## src/rtl/pipeline_stall_controller.sv

```systemverilog
// Hazard and sequencing controller for the 5-stage pipeline.
// Detects RAW hazards from Tuse/Tnew, tracks the mult/div busy window,
// drives PC / IF-ID enables and the ID-EX bubble, and counts stalled cycles.
module pipeline_stall_controller #(
  parameter int MULT_CYCLES = 5,
  parameter int DIV_CYCLES  = 10,
  parameter int CNT_WIDTH   = 4,
  parameter int PERF_WIDTH  = 32
) (
  input  logic                  clk,
  input  logic                  reset,
  input  logic [4:0]            d_rs_addr,
  input  logic [4:0]            d_rt_addr,
  input  logic [1:0]            d_rs_tuse,
  input  logic [1:0]            d_rt_tuse,
  input  logic                  d_is_md,
  input  logic [4:0]            e_dst_addr,
  input  logic [1:0]            e_tnew,
  input  logic [4:0]            m_dst_addr,
  input  logic [1:0]            m_tnew,
  input  logic                  e_md_start,
  input  logic                  e_md_is_div,
  output logic                  stall,
  output logic                  pc_en,
  output logic                  fd_en,
  output logic                  de_clr,
  output logic                  md_busy,
  output logic [PERF_WIDTH-1:0] stall_cycles
);

  // Remaining busy cycles of the mult/div unit; zero means idle.
  logic [CNT_WIDTH-1:0]  busy_q;
  logic [CNT_WIDTH-1:0]  busy_d;
  // Saturating stall-cycle counter.
  logic [PERF_WIDTH-1:0] perf_q;
  logic [PERF_WIDTH-1:0] perf_d;

  logic data_hazard_s;
  logic md_hazard_s;
  logic busy_nz_s;
  logic stall_raw_s;

  // A source register conflicts with a producer when it names the same
  // non-zero register and the consumer needs it before the producer has it.
  // Register 0 is hard-wired, so it never creates a dependency; a tuse of 3
  // can never be below a 2-bit tnew, so "unused" sources fall out naturally.
  function automatic logic src_hazard(
    input logic [4:0] src_addr,
    input logic [1:0] src_tuse,
    input logic [4:0] dst_addr,
    input logic [1:0] dst_tnew
  );
    logic hit;
    if ((src_addr != 5'd0) && (src_addr == dst_addr) && (src_tuse < dst_tnew)) begin
      hit = 1'b1;
    end else begin
      hit = 1'b0;
    end
    return hit;
  endfunction

  // Hazard detection: data dependencies against E and M, plus mult/div occupancy.
  always_comb begin
    data_hazard_s = src_hazard(d_rs_addr, d_rs_tuse, e_dst_addr, e_tnew) |
                    src_hazard(d_rs_addr, d_rs_tuse, m_dst_addr, m_tnew) |
                    src_hazard(d_rt_addr, d_rt_tuse, e_dst_addr, e_tnew) |
                    src_hazard(d_rt_addr, d_rt_tuse, m_dst_addr, m_tnew);
    busy_nz_s     = (busy_q != {CNT_WIDTH{1'b0}});
    // A start in E this cycle counts as busy for D, so the md instruction
    // behind it waits through the start cycle as well.
    md_hazard_s   = d_is_md & (busy_nz_s | e_md_start);
    stall_raw_s   = data_hazard_s | md_hazard_s;
  end

  // Pipeline control outputs; reset forces the pipeline to free-run.
  always_comb begin
    stall   = 1'b0;
    pc_en   = 1'b1;
    fd_en   = 1'b1;
    de_clr  = 1'b0;
    md_busy = 1'b0;
    if (reset) begin
      stall   = 1'b0;
      pc_en   = 1'b1;
      fd_en   = 1'b1;
      de_clr  = 1'b0;
      md_busy = 1'b0;
    end else begin
      stall   = stall_raw_s;
      pc_en   = ~stall_raw_s;
      fd_en   = ~stall_raw_s;
      de_clr  = stall_raw_s;
      md_busy = busy_nz_s;
    end
  end

  // Next busy count: a new start always reloads, even at the tail of a
  // previous operation, so back-to-back operations keep md_busy continuous.
  always_comb begin
    busy_d = busy_q;
    if (e_md_start) begin
      if (e_md_is_div) begin
        busy_d = CNT_WIDTH'(DIV_CYCLES);
      end else begin
        busy_d = CNT_WIDTH'(MULT_CYCLES);
      end
    end else if (busy_nz_s) begin
      busy_d = busy_q - CNT_WIDTH'(1);
    end else begin
      busy_d = {CNT_WIDTH{1'b0}};
    end
  end

  // Next stall count: increment on stalled cycles, hold at all-ones.
  always_comb begin
    perf_d = perf_q;
    if (stall_raw_s && (perf_q != {PERF_WIDTH{1'b1}})) begin
      perf_d = perf_q + PERF_WIDTH'(1);
    end else begin
      perf_d = perf_q;
    end
  end

  // State registers; reset abandons any in-flight mult/div count at once.
  always_ff @(posedge clk) begin
    if (reset) begin
      busy_q <= {CNT_WIDTH{1'b0}};
      perf_q <= {PERF_WIDTH{1'b0}};
    end else begin
      busy_q <= busy_d;
      perf_q <= perf_d;
    end
  end

  assign stall_cycles = perf_q;

endmodule

```

## config.mk

```make
export PLATFORM = asap7
export DESIGN_NAME = pipeline_stall_controller
export DESIGN_NICKNAME = d
export VERILOG_FILES = /design/src/rtl/pipeline_stall_controller.sv
export SDC_FILE = /design/constraint.sdc
export NUM_CORES = 1
export LEC_CHECK = 0
export ABC_AREA = 1
export BUFFER_PORTS_ARGS = -buffer_cell BUFx2_ASAP7_75t_R
export CAP_MARGIN = 25
export CORE_UTILIZATION = 25
export CORNER = TC
export CTS_BUF_LIST = BUFx16f_ASAP7_75t_R
export DETAILED_ROUTE_END_ITERATION = 10
export GPL_ROUTABILITY_DRIVEN = 0
export SLEW_MARGIN = 10
export SYNTH_ARGS = -nofsm -noshare
export SYNTH_HDL_FRONTEND = slang
export SYNTH_SLANG_ARGS = --single-unit
```

## constraint.sdc

```tcl
# times in ps, capacitances in fF
create_clock -name clk -period 590 [get_ports clk]
set_clock_uncertainty 20 [all_clocks]
set_input_delay 118 -clock clk [delete_from_list [all_inputs] [get_ports clk]]
set_output_delay 118 -clock clk [all_outputs]
set_load 3 [all_outputs]
```

== Yosys cells after proc, flatten, opt, wreduce, memory -nomap -nowiden ==
Cells that the tools add are included.

* Input port bits: 33
* Logic and storage cells: 42
* Output and inout bits: 37
* Flip-flop bits (word level): 36

* Add/subtract/negate cells: 2
* Reduce and logical (&&, ||, !) cells: 12
* Muxes and demuxes: 10
* Bitwise operators: 7
* Magnitude comparators: 4
* Equality and inequality tests: 5

{| class="wikitable"
|+ Operators with widths
! cell !! count
|-
| $add 32x1->32 const B || 1
|-
| $ne 32x32->1 const B || 1
|-
| $eq 5x5->1 || 4
|-
| $mux 4 || 3
|-
| $reduce_bool 5->1 || 2
|-
| $logic_and 1x1->1 || 9
|-
| $lt 2x2->1 || 4
|-
| $mux 1 || 7
|-
| $or 1x1->1 || 5
|-
| $reduce_bool 4->1 || 1
|-
| $sub 4x1->4 const B || 1
|-
| $and 1x1->1 || 1
|-
| $not 1->1 || 1
|}

== Depth between registers and ports, before layout ==
Gate-level depths: netlist of run 1.

* Depth after elaboration: 10
* Gate-level depth with buffers: 12
* Depth with buffers taken out: 11

== Least setup slack after synthesis of run 1 ==
Ideal clock, no wire load.

* Path kind: input-to-output
* Start: input d_rs_addr[0]
* End: output pc_en
* Arrival: 363.8 ps
* Setup slack: 88.2 ps
* Buffers on the path: 2
* Cell stages on the path: 11
* Data required time: 452.0 ps
* Path through: BUFx2 -> XOR2x2 -> NOR2x1 -> NAND2x1 -> NOR2x1 -> INVx1 -> AOI21x1 -> NOR3x1 -> NOR2x1 -> INVx1 -> BUFx2

* Word-level cells in the longest chain between the ends: 10
* Elaborated cells on any way between the ends: 15

{| class="wikitable"
|+ Ends and longest elaborated chain
! element !! RTL line !! source
|-
| start: declaration || 12 || <nowiki>input logic [4:0] d_rs_addr,</nowiki>
|-
| $eq 5x5->1 / $reduce_bool 5->1 (equally long branches) || 54 || <nowiki>if ((src_addr != 5'd0) && (src_addr == dst_addr) && (src_tuse < dst_tnew)) begin</nowiki>
|-
| $logic_and 1x1->1 (2 in series) || 54 ||
|-
| $mux 1 || 54 ||
|-
| $or 1x1->1 (*) || 64 || <nowiki>data_hazard_s = src_hazard(d_rs_addr, d_rs_tuse, e_dst_addr, e_tnew) |</nowiki>
|-
| $or 1x1->1 (*) || 65 || <nowiki>src_hazard(d_rs_addr, d_rs_tuse, m_dst_addr, m_tnew) |</nowiki>
|-
| $or 1x1->1 (*) || 66 || <nowiki>src_hazard(d_rt_addr, d_rt_tuse, e_dst_addr, e_tnew) |</nowiki>
|-
| $or 1x1->1 (*) || 72 || <nowiki>stall_raw_s = data_hazard_s | md_hazard_s;</nowiki>
|-
| $not 1->1 (*) || - ||
|-
| $mux 1 (*) || - ||
|-
| end: declaration || 24 || <nowiki>output logic pc_en,</nowiki>
|}

Mark *: on every way between the ends. The rest lies on a longest branch, timed or not.

== Worst setup path after layout of run 1 ==
* Start: input d_rs_addr[0]
* End: output pc_en

* Word-level cells in the longest chain between the ends: 10
* Elaborated cells on any way between the ends: 15

{| class="wikitable"
|+ Ends and longest elaborated chain
! element !! RTL line !! source
|-
| $eq 5x5->1 / $reduce_bool 5->1 (equally long branches) || 54 ||
|-
| $logic_and 1x1->1 (2 in series) || 54 ||
|-
| $mux 1 || 54 ||
|-
| $or 1x1->1 (*) || 64 ||
|-
| $or 1x1->1 (*) || 65 ||
|-
| $or 1x1->1 (*) || 66 ||
|-
| $or 1x1->1 (*) || 72 ||
|-
| $not 1->1 (*) || 90 || <nowiki>pc_en = ~stall_raw_s;</nowiki>
|-
| $mux 1 (*) || 82 || <nowiki>if (reset) begin</nowiki>
|}

Marks and branches as above.

==> results of run 1 <==
## metrics by stage
stage / instances / hold WS, ps / worst slack [ps]
2_1_floorplan: 377 / 44.1 / 88.2
3_3_place_gp: 535 / 46.6 / 108
3_5_place_dp: 535 / 46.5 / 106
4_1_cts: 543 / 47.9 / 104
5_1_grt: 543 / 50.5 / 91.6
6_report: 543 / 48.3 / 106
## cells in the mapped netlist (all sizes together)
master | number | share of area [%]
OR3 | 4 | 0.74
NOR2 | 74 | 17
AOI21 | 10 | 2.5
AND4 | 2 | 0.43
OR4 | 1 | 0.22
OA21 | 2 | 0.43
NOR3 | 5 | 2.3
AOI22 | 3 | 0.93
NAND3 | 3 | 1.3
OAI21 | 35 | 8.7
DFFHQN | 36 | 22
AOI211 | 1 | 0.37
BUF | 13 | 3.8
INV | 60 | 5.7
AND2 | 32 | 7.2
NAND2 | 32 | 6.6
OAI22 | 4 | 1.2
XOR2 | 31 | 11
AO32 | 2 | 0.50
OR5 | 1 | 0.25
AO21 | 4 | 0.74
XNOR2 | 11 | 3.8
AND3 | 11 | 2.0
## metal layers
| layer | up-vias | share of wire (%) | track usage, % | wire (um) |
|---|---|---|---|---|
| M7 | - | 0 | 0 | 0 |
| M4 | 25 | 11 | 2.37 | 98 |
| M6 | 0 | 0 | 0 | 0 |
| M3 | 123 | 47 | 8.61 | 403 |
| M5 | 0 | 1.8 | 0.783 | 16 |
| M1 | 1289 | - | - | - |
| M2 | 1601 | 40 | 9.69 | 347 |
## state kept, by name, indices dropped and copies added (netlist names)
register	flops
busy_q	4
stall_cycles	32
## report_power, final
group          switching [uW]  internal, uW  leakage (uW)
registers                6.59          83.4       0.00810
logic                    53.3          42.4        0.0339
clock network            30.4          59.4       0.00266
## worst min path at each step
stage                           endpoint                 start  depth (start not counted)
floorplan           busy_q[2]$_SDFF_PP0_  busy_q[2]$_SDFF_PP0_                          1
global route        busy_q[2]$_SDFF_PP0_  busy_q[2]$_SDFF_PP0_                          1
global placement    busy_q[2]$_SDFF_PP0_  busy_q[2]$_SDFF_PP0_                          1
finish              busy_q[2]$_SDFF_PP0_  busy_q[2]$_SDFF_PP0_                          1
CTS                 busy_q[2]$_SDFF_PP0_  busy_q[2]$_SDFF_PP0_                          1
detailed placement  busy_q[2]$_SDFF_PP0_  busy_q[2]$_SDFF_PP0_                          1
## cell families after synthesis
logic type	count (synthesis)	share of synthesized area, %
and+or+nand+nor	165	38.4
DFF	36	22.3
xor gates and xnor gates	42	14.3
buffers and inverters	73	9.55
AOI/OAI and AO/OA	61	15.4
## final cells by class
type	instances	area (um^2)	area share [%]
Clock inverter	3	0.146	0.264
Sequential cell	36	10.5	19.0
Tap cell	100	2.92	5.29
Clock buffer	5	1.60	2.91
Multi-Input combinational cell	268	32.0	58.0
Timing Repair Buffer	71	5.26	9.54
Inverter	60	2.71	4.92
==> run_results.csv, run 1 <==
group,metric,value,unit
worst_setup_path,worstPathCellList,"BUFx2, XOR2x2, NOR2x1, NAND2x1, NOR2x1, INVx1, AOI21x1, NOR3x1, NOR2x1, INVx1, BUFx2",
cts,cts_sinks,36,
global_routing,grt_use_total,4.41,%
sta,slew_headroom,55.3,%
die,die_area,247,um^2
layout,final_util,29.9,%
yosys,yosysSeqAreaShare,22.3,%
routing,via_per_inst,5.59,
routing,drc,0,
worst_setup_path,crit_cells,11,
die,die_h,15.7,um
worst_setup_path,crit_path_start,"d_rs_addr[0]",
layout,fillCellCount,849,
power,power_density,5000,mW/mm^2
hold_path,hold_path.class,"reg2reg",
power,power.static_leakage,0.0447,uW
status,outcome,"finished, final reports clean",
global_routing,grt_max_degree,57,
power,power,276,uW
layout,synthToLayoutAreaGrowth,17.3,%
global_routing,grt_first_pass_wirelength,1.42,mm
layout,layout_common_cells,"BUFx2 (69), INVx1 (57), NOR2x1 (45)",
die,coreArea,184,um^2
sta,max_slew.worst_pin.slew,143,ps
worst_setup_path,slowest_stage,"XOR2x2",
worst_setup_path,crit_path_frequent_cell,"NOR2x1",
cts,cts-hold-fix-buffers,0,
routing,drt_wl_total,865,um
worst_setup_path,startpoint_type,"input pin",
cts,clockBufferDepth,2,
worst_setup_path,cp.arrival,346,ps
placement,dp_hpwl,724,um
layout,nets,475,
sta,timing.final.crit_share,82.0,%
die,start_util,25.5,%
global_routing,first_global_vias,3041,
worst_setup_path,worstRegToRegCells,9,
cts,ctsHtreeMaxLevel,2,
sta,setup_viol,0,
sta,finalHoldViolCount,0,
yosys,ys_seq_elements,36,
layout,diodes,0,
sta,slew_violations,0,
die,num_rows,50,
yosys,synth_cell_types,33,
cts,cts_tree,"done",
global_routing,globalRoute.totalOverflow,0,
cts,cts.repair.resized,0,
routing,route.vias.total,3038,
routing,first_pass_iters,3,
cts,clock_latency,40,ps
worst_setup_path,path_delay_family,"simple AND/OR/NAND/NOR gates",
worst_setup_path,r2r-start,"stall_cycles[0]$_SDFFE_PP0P_",
worst_setup_path,max_stage_delay,38,ps
layout,finish.instance_area,55.2,um^2
die,die-width,15.7,um
cts,cts_setup_buffers,0,
yosys,synth_warnings,1,
sta,rsz0062_at_grt,"false",
sta,min_period,484,ps
routing,drtAntennaViolNets,0,
sta,fin_setup_tns,0,ps
worst_setup_path,worstPathMaxFanout,6,
yosys,avgSynthCellArea,0.125,um^2
run,drv_cap,0,
cts,path_clk_slew,10,ps
placement,place_area,53.4,um^2
yosys,netlist_instances,377,
worst_setup_path,crit_end,"pc_en",
yosys,syn-num-nets,410,
layout,layout-drive-gt1-share,44.0,%
sta,fmax,2.07,GHz
layout,mostFrequentLayoutCell,"BUFx2",
worst_setup_path,path_class,"in2out",
power,ir_drop,0.00161,V
worst_setup_path,crit_path_end_kind,"output pin",
worst_setup_path,crit_buf_inv,4,
worst_setup_path,crit_required,452,ps
worst_setup_path,r2r_slack,208,ps
worst_setup_path,rr_endpoint,"stall_cycles[14]$_SDFFE_PP0P_",
routing,drt_first_iter_violations,71,
cts,cts_buffers,5,
yosys,synth_area,47.0,um^2
die,ios,70,
cts,cts_root_buffer,"BUFx16f",
routing,wl_per_cell,1.59,um
placement,place.port_buffers,69,
Note: power is estimated with default switching activity, not from simulation.
==> run 2: changes to the inputs <==
--- a/config.mk
+++ b/config.mk
@@ -5,7 +5,7 @@
 export SDC_FILE = /design/constraint.sdc
 export NUM_CORES = 1
 export LEC_CHECK = 0
-export ABC_AREA = 1
+export ABC_AREA = 0
 export BUFFER_PORTS_ARGS = -buffer_cell BUFx2_ASAP7_75t_R
 export CAP_MARGIN = 25
 export CORE_UTILIZATION = 25
==> constraint.sdc (replaced) <==
# times in ps, capacitances in fF
create_clock -name clk -period 440 [get_ports clk]
set_clock_uncertainty 20 [all_clocks]
set_input_delay 88 -clock clk [delete_from_list [all_inputs] [get_ports clk]]
set_output_delay 88 -clock clk [all_outputs]
set_load 3 [all_outputs]
==> run 2 against run 1 <==
Against the previous run: worst hold slack got worse by 12 ps; critical path type unchanged; total power fell by 3.8%; highest routed layer unchanged; wire length fell by 5.2%; non-clock buffer count rose by 8.
==> run_results.csv, run 2 <==
group,metric,value,unit
status,outcome,"finished, final reports clean",
routing,first_pass_iters,2,
worst_setup_path,crit_end,"de_clr",
global_routing,first_global_vias,2812,
cts,cts_buffers,5,
routing,m2_length,327,um
cts,cts.repair.resized,0,
die,die-width,14.0,um
cts,path_clk_slew,10,ps
placement,place.port_buffers,69,
die,coreArea,142,um^2
worst_setup_path,worstRegToRegCells,7,
layout,mostFrequentLayoutCell,"BUFx2",
hold_path,hold_path.class,"reg2reg",
worst_setup_path,crit_path_start,"d_rs_tuse[1]",
sta,finalHoldViolCount,0,
routing,drt_wl_total,820,um
run,drv_cap,0,
die,die_area,197,um^2
layout,layout_common_cells,"BUFx2 (69), INVx1 (42), DFFHQNx1 (36)",
yosys,yosysSeqAreaShare,29.0,%
cts,cts_root_buffer,"BUFx16f",
global_routing,grt_max_degree,37,
yosys,netlist_instances,300,
routing,route.vias.total,2891,
worst_setup_path,r2r_slack,33,ps
die,start_util,25.4,%
routing,drtAntennaViolNets,0,
sta,rsz0062_at_grt,"false",
layout,nets,401,
worst_setup_path,path_class,"in2out",
yosys,synth_area,36.2,um^2
yosys,ys_top_cells_by_area,"DFFHQNx1 (29%), XNOR2x2 (8.9%), OR4x1 (5.4%)",
worst_setup_path,startpoint_type,"input pin",
layout,largest_reg_flops,32,
cts,ctsHtreeMaxLevel,2,
die,die_h,14.0,um
cts,cts_setup_buffers,0,
yosys,yosys.area.top_type_share,29.0,%
die,num_rows,44,
global_routing,grt_first_pass_wirelength,1.34,mm
cts,cts_sinks,36,
sta,fmax,2.46,GHz
placement,place_area,43.3,um^2
yosys,synth_most_common_cell,"INVx1",
cts,cts_tree,"done",
sta,timing.final.crit_share,92.5,%
power,power.static_leakage,0.0406,uW
layout,fin_cells,456,
placement,dp.cells,449,
yosys,ys_seq_elements,36,
layout,synthToLayoutAreaGrowth,24.4,%
worst_setup_path,worstPathMaxFanout,3,
sta,slew_headroom,75.7,%
power,power_density,5880,mW/mm^2
sta,min_period,407,ps
layout,layout-drive-gt1-share,40.8,%
yosys,synth_warnings,1,
power,power,265,uW
sta,fin_setup_tns,0,ps
sta,fin_hold_ws,36.3,ps
worst_setup_path,r2r-start,"stall_cycles[9]$_SDFFE_PP0P_",
yosys,synth_cell_types,31,
worst_setup_path,rr_endpoint,"stall_cycles[25]$_SDFFE_PP0P_",
layout,finish.instance_area,45.1,um^2
global_routing,grt_use_total,5.24,%
routing,wl_per_cell,1.80,um
placement,dp_hpwl,644,um
yosys,synth_top_area_cell,"DFFHQNx1",
global_routing,globalRoute.totalOverflow,0,
routing,m3_length,381,um
yosys,avgSynthCellArea,0.121,um^2
sta,setup_viol,0,
yosys,ys_top_cells_by_count,"INVx1 (43), DFFHQNx1 (36), OR3x1 (22)",
sta,slew_violations,0,
routing,drt_first_iter_violations,13,
cts,clockBufferDepth,2,
power,ir_drop,0.00192,V
die,ios,70,
routing,via_per_inst,6.34,
yosys,syn-num-nets,333,
worst_setup_path,cp.arrival,299,ps
yosys,synthFlopType,"DFFHQNx1",
yosys,synth-async-reset-ratio,0,%
worst_setup_path,crit_path_end_kind,"output pin",
cts,clock_latency,40,ps
routing,m4_length,92,um
hold_path,hold_depth,1,
worst_setup_path,crit_required,332,ps
layout,diodes,0,
cts,cts-hold-fix-buffers,0,
sta,max_slew.worst_pin.slew,77.9,ps
routing,drc,0,
-- run 2: layer usage --
layer  track usage, %  share of wire, %
M6                  0                 0
M4               2.83                11
M3               10.0                46
M7                  0                 0
M5               1.08               2.3
M2               11.6                40
-- run 2: how the worst min path moves through the flow --
stage	from	slack, ps	endpoint
2_1_floorplan	stall_cycles[20]$_SDFFE_PP0P_	34	stall_cycles[20]$_SDFFE_PP0P_
3_3_place_gp	stall_cycles[20]$_SDFFE_PP0P_	36	stall_cycles[20]$_SDFFE_PP0P_
3_5_place_dp	stall_cycles[20]$_SDFFE_PP0P_	36	stall_cycles[20]$_SDFFE_PP0P_
4_1_cts	stall_cycles[20]$_SDFFE_PP0P_	37	stall_cycles[20]$_SDFFE_PP0P_
5_1_grt	stall_cycles[20]$_SDFFE_PP0P_	39	stall_cycles[20]$_SDFFE_PP0P_
6_report	stall_cycles[20]$_SDFFE_PP0P_	36	stall_cycles[20]$_SDFFE_PP0P_
-- run 2: cells by family after synthesis --
| family | Yosys count | share of synthesized area [%] |
|---|---|---|
| XOR/XNOR | 21 | 9.30 |
| buffers and inverters | 61 | 9.46 |
| AND/OR/NAND/NOR | 119 | 31.3 |
| flip-flops | 36 | 29.0 |
| AO/OA/AOI/OAI | 62 | 20.6 |
| adder cells (fa/ha/maj) | 1 | 0.362 |
-- run 2: area by class of cell --
class	count	area [um^2]
multi-input cells	203	22.4
flip-flops and latches	36	10.5
fillers	677	97.4
well taps	88	2.57
clock buffers	5	1.60
inverters	43	1.90
repair buffers	79	6.02
clock inverters	2	0.117
-- run 2: where the power goes --
group | switching [uW] | total [uW] | internal, uW
registers | 1.53 | 102 | 100
clock network | 40.0 | 119 | 79.4
logic | 22.6 | 44.0 | 21.4
total | 64.2 | 265 | 201
-- run 2: metrics by stage --
stage,setup WS [ps],utilization [%]
detailed placement,30.6,30.4
CTS,30.8,31.6
finish,33.0,31.6
global route,21.5,31.6
global placement,32.0,30.4
floorplan,2.15,-
-- run 2: worst max-delay path: stages --
cell and delay (ps):
BUFx2 15, INVx1 14, AO22x1 24, AND5x1 40, AO22x1 28, AO221x1 40, NAND2x2 15, INVx2 10
BUFx2 23
==> run 3: changes to the inputs <==
--- a/config.mk
+++ b/config.mk
@@ -6,12 +6,13 @@
 export NUM_CORES = 1
 export LEC_CHECK = 0
 export ABC_AREA = 0
-export BUFFER_PORTS_ARGS = -buffer_cell BUFx2_ASAP7_75t_R
 export CAP_MARGIN = 25
+export CORE_ASPECT_RATIO = 0.8
 export CORE_UTILIZATION = 25
 export CORNER = TC
 export CTS_BUF_LIST = BUFx16f_ASAP7_75t_R
 export DETAILED_ROUTE_END_ITERATION = 10
+export DONT_BUFFER_PORTS = 1
 export GPL_ROUTABILITY_DRIVEN = 0
 export SLEW_MARGIN = 10
 export SYNTH_ARGS = -nofsm -noshare
==> run 3 against run 2 <==
Against the previous run: fmax is 2.2% lower; design area decreased by 12%; core utilization is 3.4 points lower; sequential power about the same; worst hold slack lost 13 ps; critical path depth is 1 lower; total power is 2.9% lower; global-route usage is 0.24 points lower; combinational power down 24%; via count down 8.9%; critical path type is now reg2reg; largest cell class unchanged; highest routed layer unchanged.
==> run_results.csv, run 3 (same netlist as run 2, synthesis figures left out) <==
group,metric,value,unit
status,outcome,"finished, final reports clean",
cts,cts_root_buffer,"BUFx16f",
cts,clockBufferDepth,2,
sta,min_period,416,ps
worst_setup_path,path_delay_family,"simple AND/OR/NAND/NOR gates",
cts,cts_sinks,36,
routing,m2_length,312,um
placement,place.port_buffers,0,
worst_setup_path,crit_buf_inv,1,
power,clockPowerShare,47.6,%
power,power_density,6460,mW/mm^2
sta,fmax,2.40,GHz
worst_setup_path,slowest_stage,"OR4x1",
layout,fillCellCount,617,
power,p_sw,60.7,uW
sta,setup_viol,0,
power,power,257,uW
global_routing,globalRoute.totalOverflow,0,
die,die_h,12.8,um
routing,drc,0,
routing,drt_first_iter_violations,29,
routing,via_per_inst,6.95,
global_routing,grt_use_total,5.00,%
power,comb_power_share,13.0,%
die,start_util,25.7,%
die,ios,70,
die,die-width,15.5,um
cts,cts_tree,"done",
cts,cts.repair.resized,0,
global_routing,first_global_vias,2474,
power,sw_frac_of_total,23.6,%
sta,timing.final.crit_share,94.5,%
layout,seqCellArea,10.5,um^2
power,power.static_leakage,0.0339,uW
sta,finalHoldViolCount,0,
cts,cts_buffers,5,
layout,synthToLayoutAreaGrowth,9.94,%
routing,route.vias.total,2635,
routing,wl_per_cell,2.12,um
worst_setup_path,crit_required,455,ps
worst_setup_path,worstPathMaxFanout,11,
sta,slew_violations,0,
routing,m3_length,334,um
run,drv_cap,0,
worst_setup_path,worstPathCellList,"OR4x1, OR4x1, OR4x1, BUFx3, OR2x2, AND2x2, AO21x1, OA211x2",
layout,mostFrequentLayoutCell,"INVx1",
power,power_frac_seq,39.4,%
die,die_area,197,um^2
sta,rsz0062_at_grt,"false",
layout,largest_reg_flops,32,
power,p_int,197,uW
sta,fin_hold_ws,23.0,ps
routing,drtAntennaViolNets,0,
worst_setup_path,crit_path_frequent_cell,"OR4x1",
global_routing,grt_max_degree,37,
layout,nets,333,
routing,drt_wl_total,805,um
cts,path_clk_slew,11,ps
layout,layout-drive-gt1-share,27.2,%
die,coreArea,141,um^2
die,num_rows,39,
worst_setup_path,startpoint_type,"flip-flop",
routing,m4_length,137,um
worst_setup_path,path_class,"reg2reg",
cts,ctsHtreeMaxLevel,2,
routing,first_pass_iters,4,
global_routing,grt_first_pass_wirelength,1.25,mm
layout,layout_common_cells,"INVx1 (43), DFFHQNx1 (36), OR3x1 (22)",
placement,dp_hpwl,614,um
power,ir_drop,0.00202,V
sta,max_slew.worst_pin.slew,95.7,ps
worst_setup_path,crit_path_end_kind,"flip-flop",
worst_setup_path,max_stage_delay,63,ps
layout,multi_input_area,22.4,um^2
sta,fin_setup_tns,0,ps
hold_path,hold_path.class,"in2reg",
cts,cts_setup_buffers,0,
sta,slew_headroom,70.1,%
cts,clock_latency,40,ps
layout,diodes,0,
worst_setup_path,cp.arrival,431,ps
cts,cts-hold-fix-buffers,0,
[run 3: changes by cell type in the layout (fill, tap and decap cells not counted)]
cell | previous run | this run
INVx1 | 42 | 43
BUFx3 | 8 | 10
BUFx2 | 69 | 0
INVx3 | 0 | 1
INVx2 | 3 | 2
BUFx6f | 2 | 1
[run 3: layer usage]
metal | vias up | global-route usage, % | share of wire [%]
M5 | 0 | 1.45 | 2.6
M6 | 0 | 0 | 0
M1 | 1042 | - | -
M2 | 1392 | 10.8 | 39
M3 | 173 | 8.54 | 41
M7 | - | 0 | 0
M4 | 28 | 4.03 | 17
[run 3: worst paths after layout]
path / start / end / slack (ps) / cells past startpoint
hold / removal: reset / stall_cycles[31]$_SDFFE_PP0P_ / 23 / 1
hold reg to reg: stall_cycles[20]$_SDFFE_PP0P_ / stall_cycles[20]$_SDFFE_PP0P_ / 36 / 1
setup reg to reg: stall_cycles[3]$_SDFFE_PP0P_ / stall_cycles[28]$_SDFFE_PP0P_ / 24 / 8
setup / recovery: stall_cycles[3]$_SDFFE_PP0P_ / stall_cycles[28]$_SDFFE_PP0P_ / 24 / 8
[run 3: cell type report]
type	instances	area share, %
multi-input cells	203	56.1
clock buffers	5	4.03
inverters	43	4.76
well taps	78	5.71
repair buffers	11	2.56
clock inverters	3	0.439
flip-flops and latches	36	26.4
[run 3: power groups by stage]
stage          combinational (uW)  clock, uW  sequential, uW
3_5_place_dp                 33.9          0             104
6_report                     33.5        122             101
4_1_cts                      33.9        125             101
3_3_place_gp                 33.6          0             104
5_1_grt                      35.5        128             101
2_1_floorplan                32.7          0             104
[run 3: per-stage QoR]
step / std cells / area (um^2) / util (%) / setup WS (ps)
5_1_grt: 379 / 39.8 / 28.2 / 14.7
6_report: 379 / 39.8 / 28.2 / 24.0
2_1_floorplan: 300 / 36.3 / - / 2.15
4_1_cts: 379 / 39.8 / 28.2 / 24.9
3_5_place_dp: 371 / 38.0 / 27.0 / 25.9
3_3_place_gp: 371 / 38.0 / 27.0 / 29.1
